===== src/rtl/aw_write_arbiter_2_1_if.sv =====
// rtl/aw_write_arbiter_2_1_if.sv - AW/W/B handshake bundle between the interconnect and the write arbiter
//
// Purpose: groups the per-port AW request/ready pairs, the muxed W/B
// handshake observation signals and the arbiter outputs into one bundle.
// Ports (signals):
//   S00_AXI_awvalid, S01_AXI_awvalid : write-address requests from S00/S01
//   S00_AXI_awready, S01_AXI_awready : AWREADY returned to S00/S01
//   M_AXI_awready                    : AWREADY from the addressed slave
//   M_AXI_wvalid, M_AXI_wready       : muxed W handshake
//   M_AXI_wlast                      : muxed WLAST
//   M_AXI_bvalid, M_AXI_bready       : B handshake
//   Selected_Slave                   : mux select (0 = S00, 1 = S01)
//   Write_Busy                       : grant active, enables W/B routing
// Modports: slave = arbiter side, master = interconnect/environment side.

interface aw_write_arbiter_2_1_if;
  logic S00_AXI_awvalid;
  logic S01_AXI_awvalid;
  logic S00_AXI_awready;
  logic S01_AXI_awready;
  logic M_AXI_awready;
  logic M_AXI_wvalid;
  logic M_AXI_wready;
  logic M_AXI_wlast;
  logic M_AXI_bvalid;
  logic M_AXI_bready;
  logic Selected_Slave;
  logic Write_Busy;

  modport slave (
    input  S00_AXI_awvalid,
    input  S01_AXI_awvalid,
    input  M_AXI_awready,
    input  M_AXI_wvalid,
    input  M_AXI_wready,
    input  M_AXI_wlast,
    input  M_AXI_bvalid,
    input  M_AXI_bready,
    output S00_AXI_awready,
    output S01_AXI_awready,
    output Selected_Slave,
    output Write_Busy
  );

  modport master (
    output S00_AXI_awvalid,
    output S01_AXI_awvalid,
    output M_AXI_awready,
    output M_AXI_wvalid,
    output M_AXI_wready,
    output M_AXI_wlast,
    output M_AXI_bvalid,
    output M_AXI_bready,
    input  S00_AXI_awready,
    input  S01_AXI_awready,
    input  Selected_Slave,
    input  Write_Busy
  );
endinterface


===== src/rtl/aw_write_arbiter_2_1.sv =====
// rtl/aw_write_arbiter_2_1.sv - 2:1 write-path arbiter holding the grant for a whole AW/W/B transaction
//
// Purpose: picks S00 or S01 for the downstream write-address mux, returns
// AWREADY only to the granted port and keeps the grant until the B handshake
// so that W and B routing stay aligned with the granted AW.
// Parameters:
//   Fixed_Priority : 0 = round-robin on ties, 1 = S00 always wins ties
// Ports:
//   ACLK    : clock, all state on rising edge
//   ARESETN : asynchronous active-low reset
//   bus     : aw_write_arbiter_2_1_if.slave (requests, handshakes, select, busy)

module aw_write_arbiter_2_1 #(
  parameter bit Fixed_Priority = 1'b0
) (
  input  logic                        ACLK,
  input  logic                        ARESETN,
  aw_write_arbiter_2_1_if.slave       bus
);

  typedef enum logic [1:0] {
    IDLE = 2'd0,
    ADDR = 2'd1,
    DATA = 2'd2,
    RESP = 2'd3
  } state_t;

  state_t state;
  logic   sel_q;
  logic   busy_q;
  logic   w_done;
  logic   last_grant;

  logic   sel_awvalid;
  logic   aw_hs;
  logic   wlast_hs;
  logic   b_hs;
  logic   any_req;
  logic   pick;

  // awvalid of whichever port currently owns the mux
  assign sel_awvalid = sel_q ? bus.S01_AXI_awvalid : bus.S00_AXI_awvalid;

  assign aw_hs    = sel_awvalid & bus.M_AXI_awready;
  assign wlast_hs = bus.M_AXI_wvalid & bus.M_AXI_wready & bus.M_AXI_wlast;
  assign b_hs     = bus.M_AXI_bvalid & bus.M_AXI_bready;
  assign any_req  = bus.S00_AXI_awvalid | bus.S01_AXI_awvalid;

  // Tie-break: fixed mode favours S00; round-robin favours the port that
  // did not win last time (last_grant resets to 1 so S00 goes first).
  always_comb begin
    pick = 1'b0;
    if (bus.S00_AXI_awvalid && bus.S01_AXI_awvalid) begin
      pick = Fixed_Priority ? 1'b0 : ~last_grant;
    end else if (bus.S01_AXI_awvalid) begin
      pick = 1'b1;
    end else begin
      pick = 1'b0;
    end
  end

  always_ff @(posedge ACLK or negedge ARESETN) begin
    if (!ARESETN) begin
      state      <= IDLE;
      sel_q      <= 1'b0;
      busy_q     <= 1'b0;
      w_done     <= 1'b0;
      last_grant <= 1'b1;
    end else begin
      case (state)
        IDLE: begin
          // W traffic seen here belongs to nobody and must not count
          w_done <= 1'b0;
          if (any_req) begin
            sel_q  <= pick;
            busy_q <= 1'b1;
            state  <= ADDR;
          end
        end

        ADDR: begin
          // W may legally complete before AW; remember it so DATA is skipped
          if (wlast_hs) begin
            w_done <= 1'b1;
          end
          if (aw_hs) begin
            state <= (w_done || wlast_hs) ? RESP : DATA;
          end
        end

        DATA: begin
          if (wlast_hs) begin
            state <= RESP;
          end
        end

        RESP: begin
          if (b_hs) begin
            state      <= IDLE;
            busy_q     <= 1'b0;
            last_grant <= sel_q;
            w_done     <= 1'b0;
          end
        end

        default: begin
          state  <= IDLE;
          busy_q <= 1'b0;
          w_done <= 1'b0;
        end
      endcase
    end
  end

  // AWREADY is a pass-through gated by the grant; the loser always sees 0
  assign bus.S00_AXI_awready = (state == ADDR) & ~sel_q & bus.M_AXI_awready;
  assign bus.S01_AXI_awready = (state == ADDR) &  sel_q & bus.M_AXI_awready;

  assign bus.Selected_Slave = sel_q;
  assign bus.Write_Busy     = busy_q;

endmodule


===== src/flat_wrapper.sv =====
// flat-port wrapper written by rule: the top's interface ports become plain ports
module aw_write_arbiter_2_1_flat 
#(
  parameter bit Fixed_Priority = 1'b0
)
  (ACLK, ARESETN, bus_S00_AXI_awvalid, bus_S01_AXI_awvalid, bus_M_AXI_awready, bus_M_AXI_wvalid, bus_M_AXI_wready, bus_M_AXI_wlast, bus_M_AXI_bvalid, bus_M_AXI_bready, bus_S00_AXI_awready, bus_S01_AXI_awready, bus_Selected_Slave, bus_Write_Busy);
  aw_write_arbiter_2_1_if bus_i ();
  input  logic ACLK;
  input  logic ARESETN;
  input wire logic [$bits(bus_i.S00_AXI_awvalid)-1:0] bus_S00_AXI_awvalid;
  input wire logic [$bits(bus_i.S01_AXI_awvalid)-1:0] bus_S01_AXI_awvalid;
  input wire logic [$bits(bus_i.M_AXI_awready)-1:0] bus_M_AXI_awready;
  input wire logic [$bits(bus_i.M_AXI_wvalid)-1:0] bus_M_AXI_wvalid;
  input wire logic [$bits(bus_i.M_AXI_wready)-1:0] bus_M_AXI_wready;
  input wire logic [$bits(bus_i.M_AXI_wlast)-1:0] bus_M_AXI_wlast;
  input wire logic [$bits(bus_i.M_AXI_bvalid)-1:0] bus_M_AXI_bvalid;
  input wire logic [$bits(bus_i.M_AXI_bready)-1:0] bus_M_AXI_bready;
  output wire logic [$bits(bus_i.S00_AXI_awready)-1:0] bus_S00_AXI_awready;
  output wire logic [$bits(bus_i.S01_AXI_awready)-1:0] bus_S01_AXI_awready;
  output wire logic [$bits(bus_i.Selected_Slave)-1:0] bus_Selected_Slave;
  output wire logic [$bits(bus_i.Write_Busy)-1:0] bus_Write_Busy;
  assign bus_i.S00_AXI_awvalid = bus_S00_AXI_awvalid;
  assign bus_i.S01_AXI_awvalid = bus_S01_AXI_awvalid;
  assign bus_i.M_AXI_awready = bus_M_AXI_awready;
  assign bus_i.M_AXI_wvalid = bus_M_AXI_wvalid;
  assign bus_i.M_AXI_wready = bus_M_AXI_wready;
  assign bus_i.M_AXI_wlast = bus_M_AXI_wlast;
  assign bus_i.M_AXI_bvalid = bus_M_AXI_bvalid;
  assign bus_i.M_AXI_bready = bus_M_AXI_bready;
  assign bus_S00_AXI_awready = bus_i.S00_AXI_awready;
  assign bus_S01_AXI_awready = bus_i.S01_AXI_awready;
  assign bus_Selected_Slave = bus_i.Selected_Slave;
  assign bus_Write_Busy = bus_i.Write_Busy;
  aw_write_arbiter_2_1 #(.Fixed_Priority(Fixed_Priority)) u_core (.ACLK(ACLK), .ARESETN(ARESETN), .bus(bus_i));
endmodule

===== config.mk =====
export PLATFORM = asap7
export DESIGN_NAME = aw_write_arbiter_2_1_flat
export DESIGN_NICKNAME = d
export VERILOG_FILES = /design/src/rtl/aw_write_arbiter_2_1_if.sv /design/src/rtl/aw_write_arbiter_2_1.sv /design/src/flat_wrapper.sv
export SDC_FILE = /design/constraint.sdc
export NUM_CORES = 1
export LEC_CHECK = 0
export ABC_AREA = 1
export BUFFER_PORTS_ARGS = -buffer_cell BUFx2_ASAP7_75t_R
export CAP_MARGIN = 20
export CORE_AREA = 2 2 6.1 6.3
export CORNER = WC
export DETAILED_ROUTE_END_ITERATION = 8
export DIE_AREA = 0 0 8.1 8.3
export PLACE_DENSITY_LB_ADDON = 0.12
export SETUP_SLACK_MARGIN = 30.0
export SLEW_MARGIN = 20
export SYNTH_ARGS = -nofsm -noshare
export SYNTH_HDL_FRONTEND = slang
export SYNTH_SLANG_ARGS = --single-unit

===== constraint.sdc =====
# times in ps, capacitances in fF
create_clock -name ACLK -period 430 [get_ports ACLK]
set_input_delay 86 -clock ACLK [delete_from_list [all_inputs] [get_ports ACLK]]
set_output_delay 86 -clock ACLK [all_outputs]
set_load 0.5 [all_outputs]

==> results.rst, run 1 <==
.. list-table::
   :header-rows: 1

   * - Metric
     - Value
   * - Status
     - finished, final reports clean
   * - Switch Pwr
     - 0.04665 mW
   * - Part of the power in combinational logic
     - 63.4%
   * - Reg power frac
     - 27.4%
   * - Worst slew margin
     - 63.55%
   * - Post-CTS Setup Bufs
     - 0
   * - Worst path arrival time
     - 305 ps
   * - Cell accounting for the most synthesized area
     - DFFASRHQNx1
   * - Highest-utilization routing layer at the global route stage
     - M3
   * - Worst min-delay path category
     - in2async
   * - Growth of design area from synthesis to finish
     - 33.40%
   * - Clock sink total
     - 6
   * - Cell area power density
     - 10320 nW/um2
   * - Top post-synthesis cells by count
     - NAND2x1 (8), INVx1 (7), DFFASRHQNx1 (6), NOR2x1 (6), NAND2x2 (4)
   * - GRT M4 Usage
     - 1.320%
   * - CTS clock-pin slew for the worst setup and hold paths
     - 18 ps
   * - Number of vias after detailed routing
     - 513
   * - Logic depth of the worst register-to-register path
     - 8
   * - Worst-path cell chain
     - AND2x4 -> AND2x2 -> BUFx2
   * - CTS tree
     - done
   * - Worst setup slack for register-to-register paths
     - 82 ps
   * - Part of the Yosys area used for sequential elements
     - 29.77%
   * - Clock Tree Root
     - BUFx2
   * - Placed wire-length estimate after detailed placement
     - 119.4 um
   * - Max-capacitance violation count
     - 0
   * - Number of primary I/O pins
     - 14
   * - Height of the die
     - 8.300 um
   * - Setup repair after global routing missed its margin
     - false
   * - Total non-filler cell area in the finished layout
     - 10.19 um2
   * - Worst R2R Start
     - u_core.state[0]
   * - Worst-Margin Slew
     - 116.7 ps
   * - Nets
     - 96
   * - Worst skew pair latency
     - 52 ps
   * - LEAKAGE
     - 98.22 nW
   * - Die boundary width
     - 8.100 um
   * - Maximum number of pins on one net before global-route repair
     - 7
   * - Number of antenna diodes
     - 0
   * - Top delay family on crit path
     - flip-flops
   * - Global Route M3 Usage
     - 5.107%
   * - Fraction of registers with async set/reset
     - 100.0%
   * - Final period util
     - 90.86%
   * - Buffer and inverter count on the worst path
     - 1
   * - Clock power share
     - 9.1%
   * - Number of search-and-repair iterations in the first detailed-routing pass
     - 2
   * - Largest fanout on the critical path
     - 6
   * - Average cell area after synthesis
     - 0.1295 um2
   * - Nature of the critical path endpoint
     - primary output
   * - Classification of the worst setup path
     - reg2out
   * - Routability cong.
     - 0.5038
   * - Remaining global-route overflow
     - 0
   * - Critical register-to-register path endpoint
     - u_core.state[0]
   * - Starting Density
     - 47.21%
   * - Critical Path Slowest Stage Cell
     - DFFASRHQNx1
   * - Row count
     - 15
   * - Slowest Stage Delay on Critical Path
     - 134 ps
   * - Number of CTS-inserted buffers
     - 3
   * - Average wire per standard cell
     - 1.158 um
   * - Die outline area
     - 67.23 um2
   * - Non-filler cells, final
     - 114
   * - Number of buffer cells added on primary ports
     - 13
   * - Global routing usage summed across all routing layers
     - 2.633%
   * - Vias in the first global route
     - 564
   * - CTS hold repair buffers
     - 0
   * - Detailed-route vias per instance
     - 4.500
   * - Htree depth
     - 1
   * - Post-synthesis cell count
     - 59
   * - Number of nets with antenna violations after routing
     - 0
   * - Number of warning messages in the yosys log
     - 1
   * - Total count of max-transition violations in the final report
     - 0
   * - Synthesis-stage register bit count
     - 6
   * - Total placed instance area
     - 9.681 um2
   * - Critical path data required time
     - 344 ps
   * - Worst setup SP type
     - flop
   * - First-pass GRT wire length
     - 226 um
   * - Resized Gates After CTS
     - 0
   * - Number of DRC markers in iteration 0
     - 5
   * - Fraction of final layout cells with drive strength greater than 1
     - 48.81%
   * - Most common flop cell mapped by yosys
     - DFFASRHQNx1
   * - Fill cell instance count of the final layout
     - 105
   * - Number of distinct library cell variants in the gate-level netlist after synthesis
     - 23
   * - Int Pwr
     - 0.05838 mW
   * - Top cell type's share of synthesized area
     - 29.77%
   * - Maximum number of buffers from clock root to sink
     - 2
   * - Highest ir drop seen on vdd
     - 2.633 mV
   * - Fin crit period
     - 390.7 ps
   * - Top-count cell post-synth
     - NAND2x1
   * - Total DRC errors in the routed layout
     - 0
   * - WL final
     - 132 um
   * - Sum of negative setup slack
     - 0 ps
   * - Fmax achieved
     - 2560 MHz
   * - Endpoints failing hold
     - 0
   * - Biggest area contributors in the synthesized netlist
     - DFFASRHQNx1 (30%), NAND2x1 (9.2%), NAND2x2 (7.6%)
   * - M2 Usage GRT
     - 4.160%
   * - Post-route clock skew
     - 2.447 ps
   * - Cell area after technology mapping
     - 7.640 um2
   * - Setup violation total in the final timing report
     - 0
   * - Number of placed instances with taps included
     - 107
   * - Proportion of total power due to net switching
     - 44.38%
   * - Area of the core region
     - 16.18 um2
final cells by class:
cell class / instances / area, um2 / area share, %
Inverter: 11 / 0.5978 / 5.866
Clock buffer: 3 / 0.2187 / 2.146
Multi-Input combinational cell: 41 / 4.724 / 46.35
Timing Repair Buffer: 17 / 1.239 / 12.16
Tap cell: 30 / 0.8748 / 8.584
Sequential cell: 6 / 2.274 / 22.32
Tie cell: 6 / 0.2624 / 2.575
layer usage:
layer | vias up | routed length (um)
M1 | 225 | -
M2 | 255 | 45
M3 | 19 | 59
M4 | 14 | 9
M5 | 0 | 18
M6 | 0 | 0
M7 | - | 0
state kept, by name, summed over array words and instances, names as in the netlist:
name                       count
u_core.state                   2
u_core.bus.Selected_Slave      1
u_core.bus.Write_Busy          1
u_core.last_grant              1
u_core.w_done                  1
how the worst max path moves through the flow:
stage,startpoint,end,slack (ps),depth (start not counted)
2_1_floorplan,u_core.state[0],u_core.state[0],111,7
3_3_place_gp,u_core.state[0],bus_S01_AXI_awready,93,4
3_5_place_dp,u_core.state[0],bus_S00_AXI_awready,92,4
4_1_cts,u_core.state[0],bus_S00_AXI_awready,34,4
5_1_grt,u_core.state[1],bus_S00_AXI_awready,30,3
6_report,u_core.state[1],bus_S00_AXI_awready,39,3
cell usage in the layout (no fill, tap or decap), types with 2 or more instances in the layout:
cell type and count:
NAND2x2 4, INVx1 7, INVx3 2, DFFASRHQNx1 6
TIEHIx1 6, AOI21x1 2, NOR2x2 3, AND2x2 3
NAND2x1 8, NOR2x1 6, AND2x4 2, BUFx2 20
AO21x1 3, NAND3x1 2
power by group through the flow:
| stage | sequential (mW) | clock (mW) | combinational (mW) |
|---|---|---|---|
| CTS | 0.0290 | 0.00970 | 0.0629 |
| detailed placement | 0.0292 | 0 | 0.0627 |
| floorplan | 0.0285 | 0 | 0.0539 |
| finish | 0.0288 | 0.00960 | 0.0667 |
| global route | 0.0294 | 0.0105 | 0.0705 |
| global placement | 0.0290 | 0 | 0.0625 |
kinds of logic (layout without fill, tap and decap cells):
kind of cell / count (synthesis) / after routing / synth area share, %
AO/OA/AOI/OAI: 9 / 9 / 13.17
buffers and inverters: 11 / 31 / 7.824
flip-flops: 6 / 6 / 29.77
other: 1 / 6 / 0.5725
AND/OR/NAND/NOR: 32 / 32 / 48.66
metrics by stage:
| step | power [mW] | utilization, % | hold WS [ps] | worst slack, ps |
|---|---|---|---|---|
| 2_1_floorplan | 0.08242 | - | 43.16 | 111.5 |
| 3_3_place_gp | 0.09140 | 59.82 | 84.59 | 93.30 |
| 3_5_place_dp | 0.09188 | 59.82 | 84.75 | 91.57 |
| 4_1_cts | 0.1016 | 61.17 | 29.38 | 33.60 |
| 5_1_grt | 0.1104 | 62.97 | 27.28 | 30.29 |
| 6_report | 0.1051 | 62.97 | 29.60 | 39.32 |
No activity file was read; power rests on OpenSTA's default activity.
==> run 2, diff against run 1 <==
ABC_AREA = unset   (was 1)
==> run 2 against run 1 <==
Net effect: register-to-register slack better by 26 ps; first-iteration DRC count is 120% higher; global-route usage is 0.25 points lower.
==> results.rst, run 2 <==
.. list-table::
   :header-rows: 1

   * - Metric
     - Value
   * - Status
     - finished, final reports clean
   * - CTS hold repair buffers
     - 0 (unchanged)
   * - Setup repair after global routing missed its margin
     - false
   * - Endpoints failing hold
     - 0 (unchanged)
   * - Growth of design area from synthesis to finish
     - 35.52%
   * - Number of vias after detailed routing
     - 429 (-16%)
   * - Total DRC errors in the routed layout
     - 0 (unchanged)
   * - Height of the die
     - 8.300 um (unchanged)
   * - Routability cong.
     - 0.5020 (-0.36%)
   * - Number of distinct library cell variants in the gate-level netlist after synthesis
     - 15 (-35%)
   * - Detailed-route vias per instance
     - 4.564 (+1.4%)
   * - Number of primary I/O pins
     - 14 (unchanged)
   * - Top delay family on crit path
     - flip-flops
   * - Nature of the critical path endpoint
     - primary output
   * - Worst skew pair latency
     - 52 ps (about the same)
   * - Worst hold-check slack
     - 29.38 ps (-0.2228 ps)
   * - Maximum number of pins on one net before global-route repair
     - 10 (+3)
   * - Number of warning messages in the yosys log
     - 1 (unchanged)
   * - Vias in the first global route
     - 434 (-23%)
   * - Worst setup slack for register-to-register paths
     - 108 ps (+26 ps)
   * - Number of flip-flops under the largest register name
     - 2 (unchanged)
   * - Fmax achieved
     - 2607 MHz (+1.9%)
   * - Post-synthesis cell count
     - 44 (-25%)
   * - Area of the core region
     - 16.18 um2 (unchanged)
   * - Worst path arrival time
     - 298 ps (-7 ps)
   * - Die outline area
     - 67.23 um2 (unchanged)
   * - Classification of the worst setup path
     - reg2out
   * - Placed wire-length estimate after detailed placement
     - 101.8 um (-15%)
   * - Synthesis-stage register bit count
     - 6 (unchanged)
   * - M2 Usage GRT
     - 5.318% (+1.2 points)
   * - Highest-utilization routing layer at the global route stage
     - M2
   * - Critical Path Slowest Stage Cell
     - DFFASRHQNx1
   * - Sum of negative setup slack
     - 0 ps (unchanged)
   * - Cell area after technology mapping
     - 5.745 um2 (-25%)
   * - Total design power
     - 0.08080 mW (-23%)
   * - Maximum number of buffers from clock root to sink
     - 2 (unchanged)
   * - Number of CTS-inserted buffers
     - 3 (unchanged)
   * - CTS tree
     - done
   * - Worst slew margin
     - 57.08% (-6.5 points)
   * - Worst min-delay path category
     - in2async
   * - Top post-synthesis cells by count
     - OA21x2 (8), INVx1 (7), DFFASRHQNx1 (6)
   * - Nets
     - 76 (-21%)
   * - Starting Density
     - 35.50% (-12 points)
   * - Number of antenna diodes
     - 0 (unchanged)
   * - Setup violation total in the final timing report
     - 0 (unchanged)
   * - Max-capacitance violation count
     - 0 (unchanged)
   * - Number of search-and-repair iterations in the first detailed-routing pass
     - 2 (unchanged)
   * - Fin crit period
     - 383.5 ps (-7.166 ps)
   * - Average wire per standard cell
     - 1.266 um (+9.3%)
   * - Final period util
     - 89.19% (-1.7 points)
   * - Global routing usage summed across all routing layers
     - 2.383% (-0.25 points)
   * - Top cell type's share of synthesized area
     - 39.59% (+9.8 points)
   * - Cell accounting for the most synthesized area
     - DFFASRHQNx1
   * - Number of nets with antenna violations after routing
     - 0 (unchanged)
   * - Die boundary width
     - 8.100 um (unchanged)
   * - Slowest Stage Delay on Critical Path
     - 140 ps (+6 ps)
   * - Commonest non-fill, non-tap cells in the layout
     - BUFx2 (17), OA21x2 (8), INVx1 (7)
   * - Fraction of final layout cells with drive strength greater than 1
     - 46.88% (-1.9 points)
   * - Remaining global-route overflow
     - 0 (unchanged)
   * - Critical path data required time
     - 344 ps (about the same)
   * - Clock Tree Root
     - BUFx2
   * - Worst R2R Start
     - u_core.state[0]
   * - First-pass GRT wire length
     - 198 um (-12%)
   * - Leading cell type in the layout, fill and taps excluded
     - BUFx2
   * - Critical register-to-register path endpoint
     - u_core.state[0]
   * - Top-count cell post-synth
     - OA21x2
   * - Resized Gates After CTS
     - 0 (unchanged)
   * - Total count of max-transition violations in the final report
     - 0 (unchanged)
   * - Worst setup SP type
     - flop
   * - Largest fanout on the critical path
     - 9 (+3)
   * - Highest ir drop seen on vdd
     - 2.521 mV (-4.2%)
   * - GRT M4 Usage
     - 1.500% (+0.18 points)
   * - Reg with most FFs
     - u_core.state
   * - Average cell area after synthesis
     - 0.1306 um2 (+0.83%)
   * - Share of the core filled with cells
     - 48.11% (-15 points)
   * - Fill cell instance count of the final layout
     - 96 (-8.6%)
   * - Logic depth of the worst register-to-register path
     - 5 (-3)
   * - Cell area power density
     - 10380 nW/um2 (+0.61%)
   * - Most common flop cell mapped by yosys
     - DFFASRHQNx1
   * - Clock sink total
     - 6 (unchanged)
   * - Fraction of registers with async set/reset
     - 100.0% (unchanged)
   * - Post-CTS Setup Bufs
     - 0 (unchanged)
   * - Cell depth of the worst setup path
     - 2 (-1)
   * - LEAKAGE
     - 68.57 nW (-30%)
   * - Row count
     - 15 (unchanged)
   * - Post-route clock skew
     - 2.723 ps (+0.2757 ps)
   * - CTS clock-pin slew for the worst setup and hold paths
     - 20 ps (+2 ps)
   * - WL final
     - 119 um (-9.8%)
   * - Part of the Yosys area used for sequential elements
     - 39.59% (+9.8 points)
   * - Worst-path cell chain
     - AND4x2 -> BUFx2
   * - Biggest area contributors in the synthesized netlist
     - DFFASRHQNx1 (40%), OA21x2 (14%), OR3x1 (6.1%)
   * - Timing startpoint of the critical path
     - u_core.state[1]
   * - Worst-Margin Slew
     - 137.3 ps (+20.69 ps)
   * - Global Route M3 Usage
     - 3.203% (-1.9 points)
   * - Htree depth
     - 1 (unchanged)
   * - Number of buffer cells added on primary ports
     - 13 (unchanged)
   * - Endpoint of the most critical setup path
     - bus_S01_AXI_awready
   * - Number of DRC markers in iteration 0
     - 11 (+6)
   * - Buffer and inverter count on the worst path
     - 1 (unchanged)
[run 2: cell count changes after synthesis, moves of 3 or more]
cell,change
AND2x2,-3
AND3x1,+3
NAND2x1,-5
NAND2x2,-3
NOR2x1,-6
NOR2x2,-3
OA21x2,+8
OR3x1,+4
[run 2: cells by family (layout without fill, tap and decap cells)]
kind of cell / after synthesis / count (layout) / synth area share [%]
and+or+nand+nor: 14 / 14 / 24.62
AOI/OAI and AO/OA: 13 / 13 / 23.35
other: 1 / 6 / 0.7614
buffers and inverters: 10 / 25 / 11.68
DFF: 6 / 6 / 39.59
[run 2: through the flow]
step | area, um2 | worst slack (ps) | cells
6_report | 7.786 | 46.48 | 94
5_1_grt | 7.786 | 37.23 | 94
4_1_cts | 7.786 | 45.03 | 94
3_5_place_dp | 7.567 | 105.2 | 91
3_3_place_gp | 7.567 | 103.9 | 91
2_1_floorplan | 5.963 | 149.3 | 49
[run 2: per-layer routing]
metal	wire length (um)	vias to the layer above	share of wire, %
M7	0	-	0
M6	0	0	0
M5	5	0	4.2
M4	18	2	15
M3	40	25	34
M2	54	221	45
M1	-	181	-
[run 2: final cells by class]
type | count | area (um2) | share of cell area [%]
timing repair buffer | 14 | 1.021 | 13.11
tap | 30 | 0.8748 | 11.24
tie | 6 | 0.2624 | 3.371
clock buffer | 3 | 0.2187 | 2.809
sequential | 6 | 2.274 | 29.21
inverter | 8 | 0.3791 | 4.869
multi-input combinational | 27 | 2.756 | 35.39
[run 2: worst min-delay path by stage]
stage,slack [ps],endpoint,depth (start not counted)
finish,29,u_core.bus.Selected_Slave,1
global route,28,u_core.bus.Write_Busy,1
CTS,30,u_core.bus.Write_Busy,1
detailed placement,87,u_core.bus.Write_Busy,1
global placement,87,u_core.bus.Write_Busy,1
floorplan,43,u_core.last_grant,0
[run 2: power by group]
part / switching [mW] / internal (mW)
sequential: 0.00824 / 0.0229
clock: 0.00450 / 0.00550
combinational: 0.0157 / 0.0239
total: 0.0284 / 0.0523
[run 2: worst register-to-register path, stage by stage, from the launching register on]
cell and delay (ps):
DFFASRHQNx1 112, BUFx2 55, NAND2x2 26, OR3x1 35, AND3x1 35, OA21x2 32
==> run 3, diff against run 2 <==
PLACE_DENSITY_LB_ADDON = unset   (was 0.12)
==> run 3 against run 2 <==
Net effect: power increased by 0.50%; clock skew decreased by 0.096 ps; sequential cell count unchanged.
==> results.rst, run 3 (synthesis gave the netlist of run 2 again) <==
.. list-table::
   :header-rows: 1

   * - Metric
     - Value
   * - Highest ir drop seen on vdd
     - 2.944 mV (+17%)
   * - Largest fanout on the critical path
     - 9 (unchanged)
   * - Htree depth
     - 1 (unchanged)
   * - Worst skew pair latency
     - 52 ps (about the same)
   * - Worst R2R Start
     - u_core.state[0]
   * - CTS clock-pin slew for the worst setup and hold paths
     - 21 ps (about the same)
   * - Sum of negative setup slack
     - 0 ps (unchanged)
   * - Post-route clock skew
     - 2.627 ps (-0.09629 ps)
   * - Post-CTS Setup Bufs
     - 0 (unchanged)
   * - Non-filler cells, final
     - 94 (unchanged)
   * - Number of primary I/O pins
     - 14 (unchanged)
   * - Worst setup slack for register-to-register paths
     - 102 ps (-6 ps)
   * - Critical register-to-register path endpoint
     - u_core.last_grant
   * - Number of antenna diodes
     - 0 (unchanged)
   * - Endpoints failing hold
     - 0 (unchanged)
   * - Global routing usage summed across all routing layers
     - 2.592% (+0.21 points)
   * - Nature of the critical path endpoint
     - primary output
   * - Detailed-route vias per instance
     - 4.734 (+3.7%)
   * - Worst setup SP type
     - flop
   * - Total non-filler cell area in the finished layout
     - 7.786 um2 (unchanged)
   * - Remaining global-route overflow
     - 0 (unchanged)
   * - CTS tree
     - done
   * - Worst-Margin Slew
     - 140.9 ps (+3.539 ps)
   * - Nets
     - 76 (unchanged)
   * - Critical path data required time
     - 344 ps (about the same)
   * - Area of the core region
     - 16.18 um2 (unchanged)
   * - Row count
     - 15 (unchanged)
   * - Fin crit period
     - 386.2 ps (+2.718 ps)
   * - LEAKAGE
     - 68.57 nW (unchanged)
   * - Status
     - finished, final reports clean
   * - Logic depth of the worst register-to-register path
     - 4 (-1)
   * - Classification of the worst setup path
     - reg2out
   * - Average wire per standard cell
     - 1.319 um (+4.2%)
   * - Growth of design area from synthesis to finish
     - 35.52% (unchanged)
   * - Worst slew margin
     - 55.97% (-1.1 points)
   * - CTS hold repair buffers
     - 0 (unchanged)
   * - Total count of max-transition violations in the final report
     - 0 (unchanged)
   * - Number of vias after detailed routing
     - 445 (+3.7%)
   * - Fill cell instance count of the final layout
     - 92 (-4.2%)
   * - Number of flip-flops under the largest register name
     - 2 (unchanged)
   * - Total placed instance area
     - 7.567 um2 (unchanged)
   * - M3 Routed Length
     - 47 um (+18%)
   * - Height of the die
     - 8.300 um (unchanged)
   * - Maximum number of buffers from clock root to sink
     - 2 (unchanged)
   * - Number of nets with antenna violations after routing
     - 0 (unchanged)
   * - Final period util
     - 89.82% (+0.63 points)
   * - First-pass GRT wire length
     - 216 um (+9.1%)
   * - Worst min-delay path category
     - in2async
   * - Clock sink total
     - 6 (unchanged)
   * - Starting Density
     - 35.50% (unchanged)
   * - Commonest non-fill, non-tap cells in the layout
     - BUFx2 (17), OA21x2 (8), INVx1 (7)
   * - Resized Gates After CTS
     - 0 (unchanged)
   * - Reg with most FFs
     - u_core.state
   * - Cell area power density
     - 10430 nW/um2 (+0.50%)
   * - Placed wire-length estimate after detailed placement
     - 106.4 um (+4.5%)
   * - Routability cong.
     - 0.5078 (+1.2%)
   * - Max-capacitance violation count
     - 0 (unchanged)
   * - WL final
     - 124 um (+4.2%)
   * - Fmax achieved
     - 2589 MHz (-0.70%)
   * - Number of placed instances with taps included
     - 91 (unchanged)
   * - Number of buffer cells added on primary ports
     - 13 (unchanged)
   * - Fraction of final layout cells with drive strength greater than 1
     - 46.88% (unchanged)
   * - Maximum number of pins on one net before global-route repair
     - 10 (unchanged)
   * - M2 WL
     - 49 um (-9.3%)
   * - Number of CTS-inserted buffers
     - 3 (unchanged)
   * - Leading cell type in the layout, fill and taps excluded
     - BUFx2
   * - Number of search-and-repair iterations in the first detailed-routing pass
     - 2 (unchanged)
   * - Setup repair after global routing missed its margin
     - false
   * - Die boundary width
     - 8.100 um (unchanged)
   * - Vias in the first global route
     - 466 (+7.4%)
   * - Clock Tree Root
     - BUFx2
   * - Die outline area
     - 67.23 um2 (unchanged)
   * - Routed wl M4
     - 17 um (-5.6%)
   * - Worst path arrival time
     - 300 ps (+3 ps)
   * - Setup violation total in the final timing report
     - 0 (unchanged)
   * - Total DRC errors in the routed layout
     - 0 (unchanged)
   * - Number of DRC markers in iteration 0
     - 2 (-9)
## run 3: cell counts in the layout (fill, tap and decap cells not counted)
No cell type changed its count.
## run 3: how the worst max path moves through the flow
stage | start | to | slack (ps) | depth (start not counted)
after floorplan | u_core.bus.Selected_Slave | bus_S01_AXI_awready | 149 | 2
after global placement | u_core.state[1] | bus_S00_AXI_awready | 102 | 2
after detailed placement | u_core.state[1] | bus_S00_AXI_awready | 102 | 2
after CTS | u_core.state[1] | bus_S00_AXI_awready | 41 | 2
after global routing | u_core.state[1] | bus_S01_AXI_awready | 31 | 2
final | u_core.state[1] | bus_S01_AXI_awready | 44 | 2
## run 3: per-layer routing
metal / vias up / GRT usage [%] / part of all wire, %
M7: - / 0 / 0
M6: 0 / 0 / 0
M5: 0 / 2.054 / 8.1
M4: 6 / 1.740 / 14
M3: 27 / 4.271 / 38
M2: 231 / 4.893 / 40
M1: 181 / - / -
## run 3: area by class of cell
| cell class | instances | area, um2 | area share, % |
|---|---|---|---|
| inverter | 8 | 0.3791 | 4.869 |
| clock buffer | 3 | 0.2187 | 2.809 |
| tie | 6 | 0.2624 | 3.371 |
| multi-input combinational | 27 | 2.756 | 35.39 |
| sequential | 6 | 2.274 | 29.21 |
| timing repair buffer | 14 | 1.021 | 13.11 |
| tap | 30 | 0.8748 | 11.24 |
## run 3: power by group
part	switching (mW)	internal, mW
clock	0.00469	0.00551
sequential	0.00859	0.0229
combinational	0.0155	0.0240
total	0.0288	0.0523
## run 3: critical path, cell delays in order, from the launching register on
cell and delay [ps]:
DFFASRHQNx1 141, AND4x2 77, BUFx2 29
## run 3: metrics by stage
stage | util, % | worst slack, ps | total power [mW] | hold WS, ps
2_1_floorplan | - | 149.3 | 0.06739 | 43.16
3_3_place_gp | 46.76 | 101.7 | 0.07161 | 86.27
3_5_place_dp | 46.76 | 101.8 | 0.07149 | 86.33
4_1_cts | 48.11 | 41.18 | 0.08179 | 28.75
5_1_grt | 48.11 | 30.96 | 0.08504 | 27.78
6_report | 48.11 | 43.76 | 0.08120 | 28.88
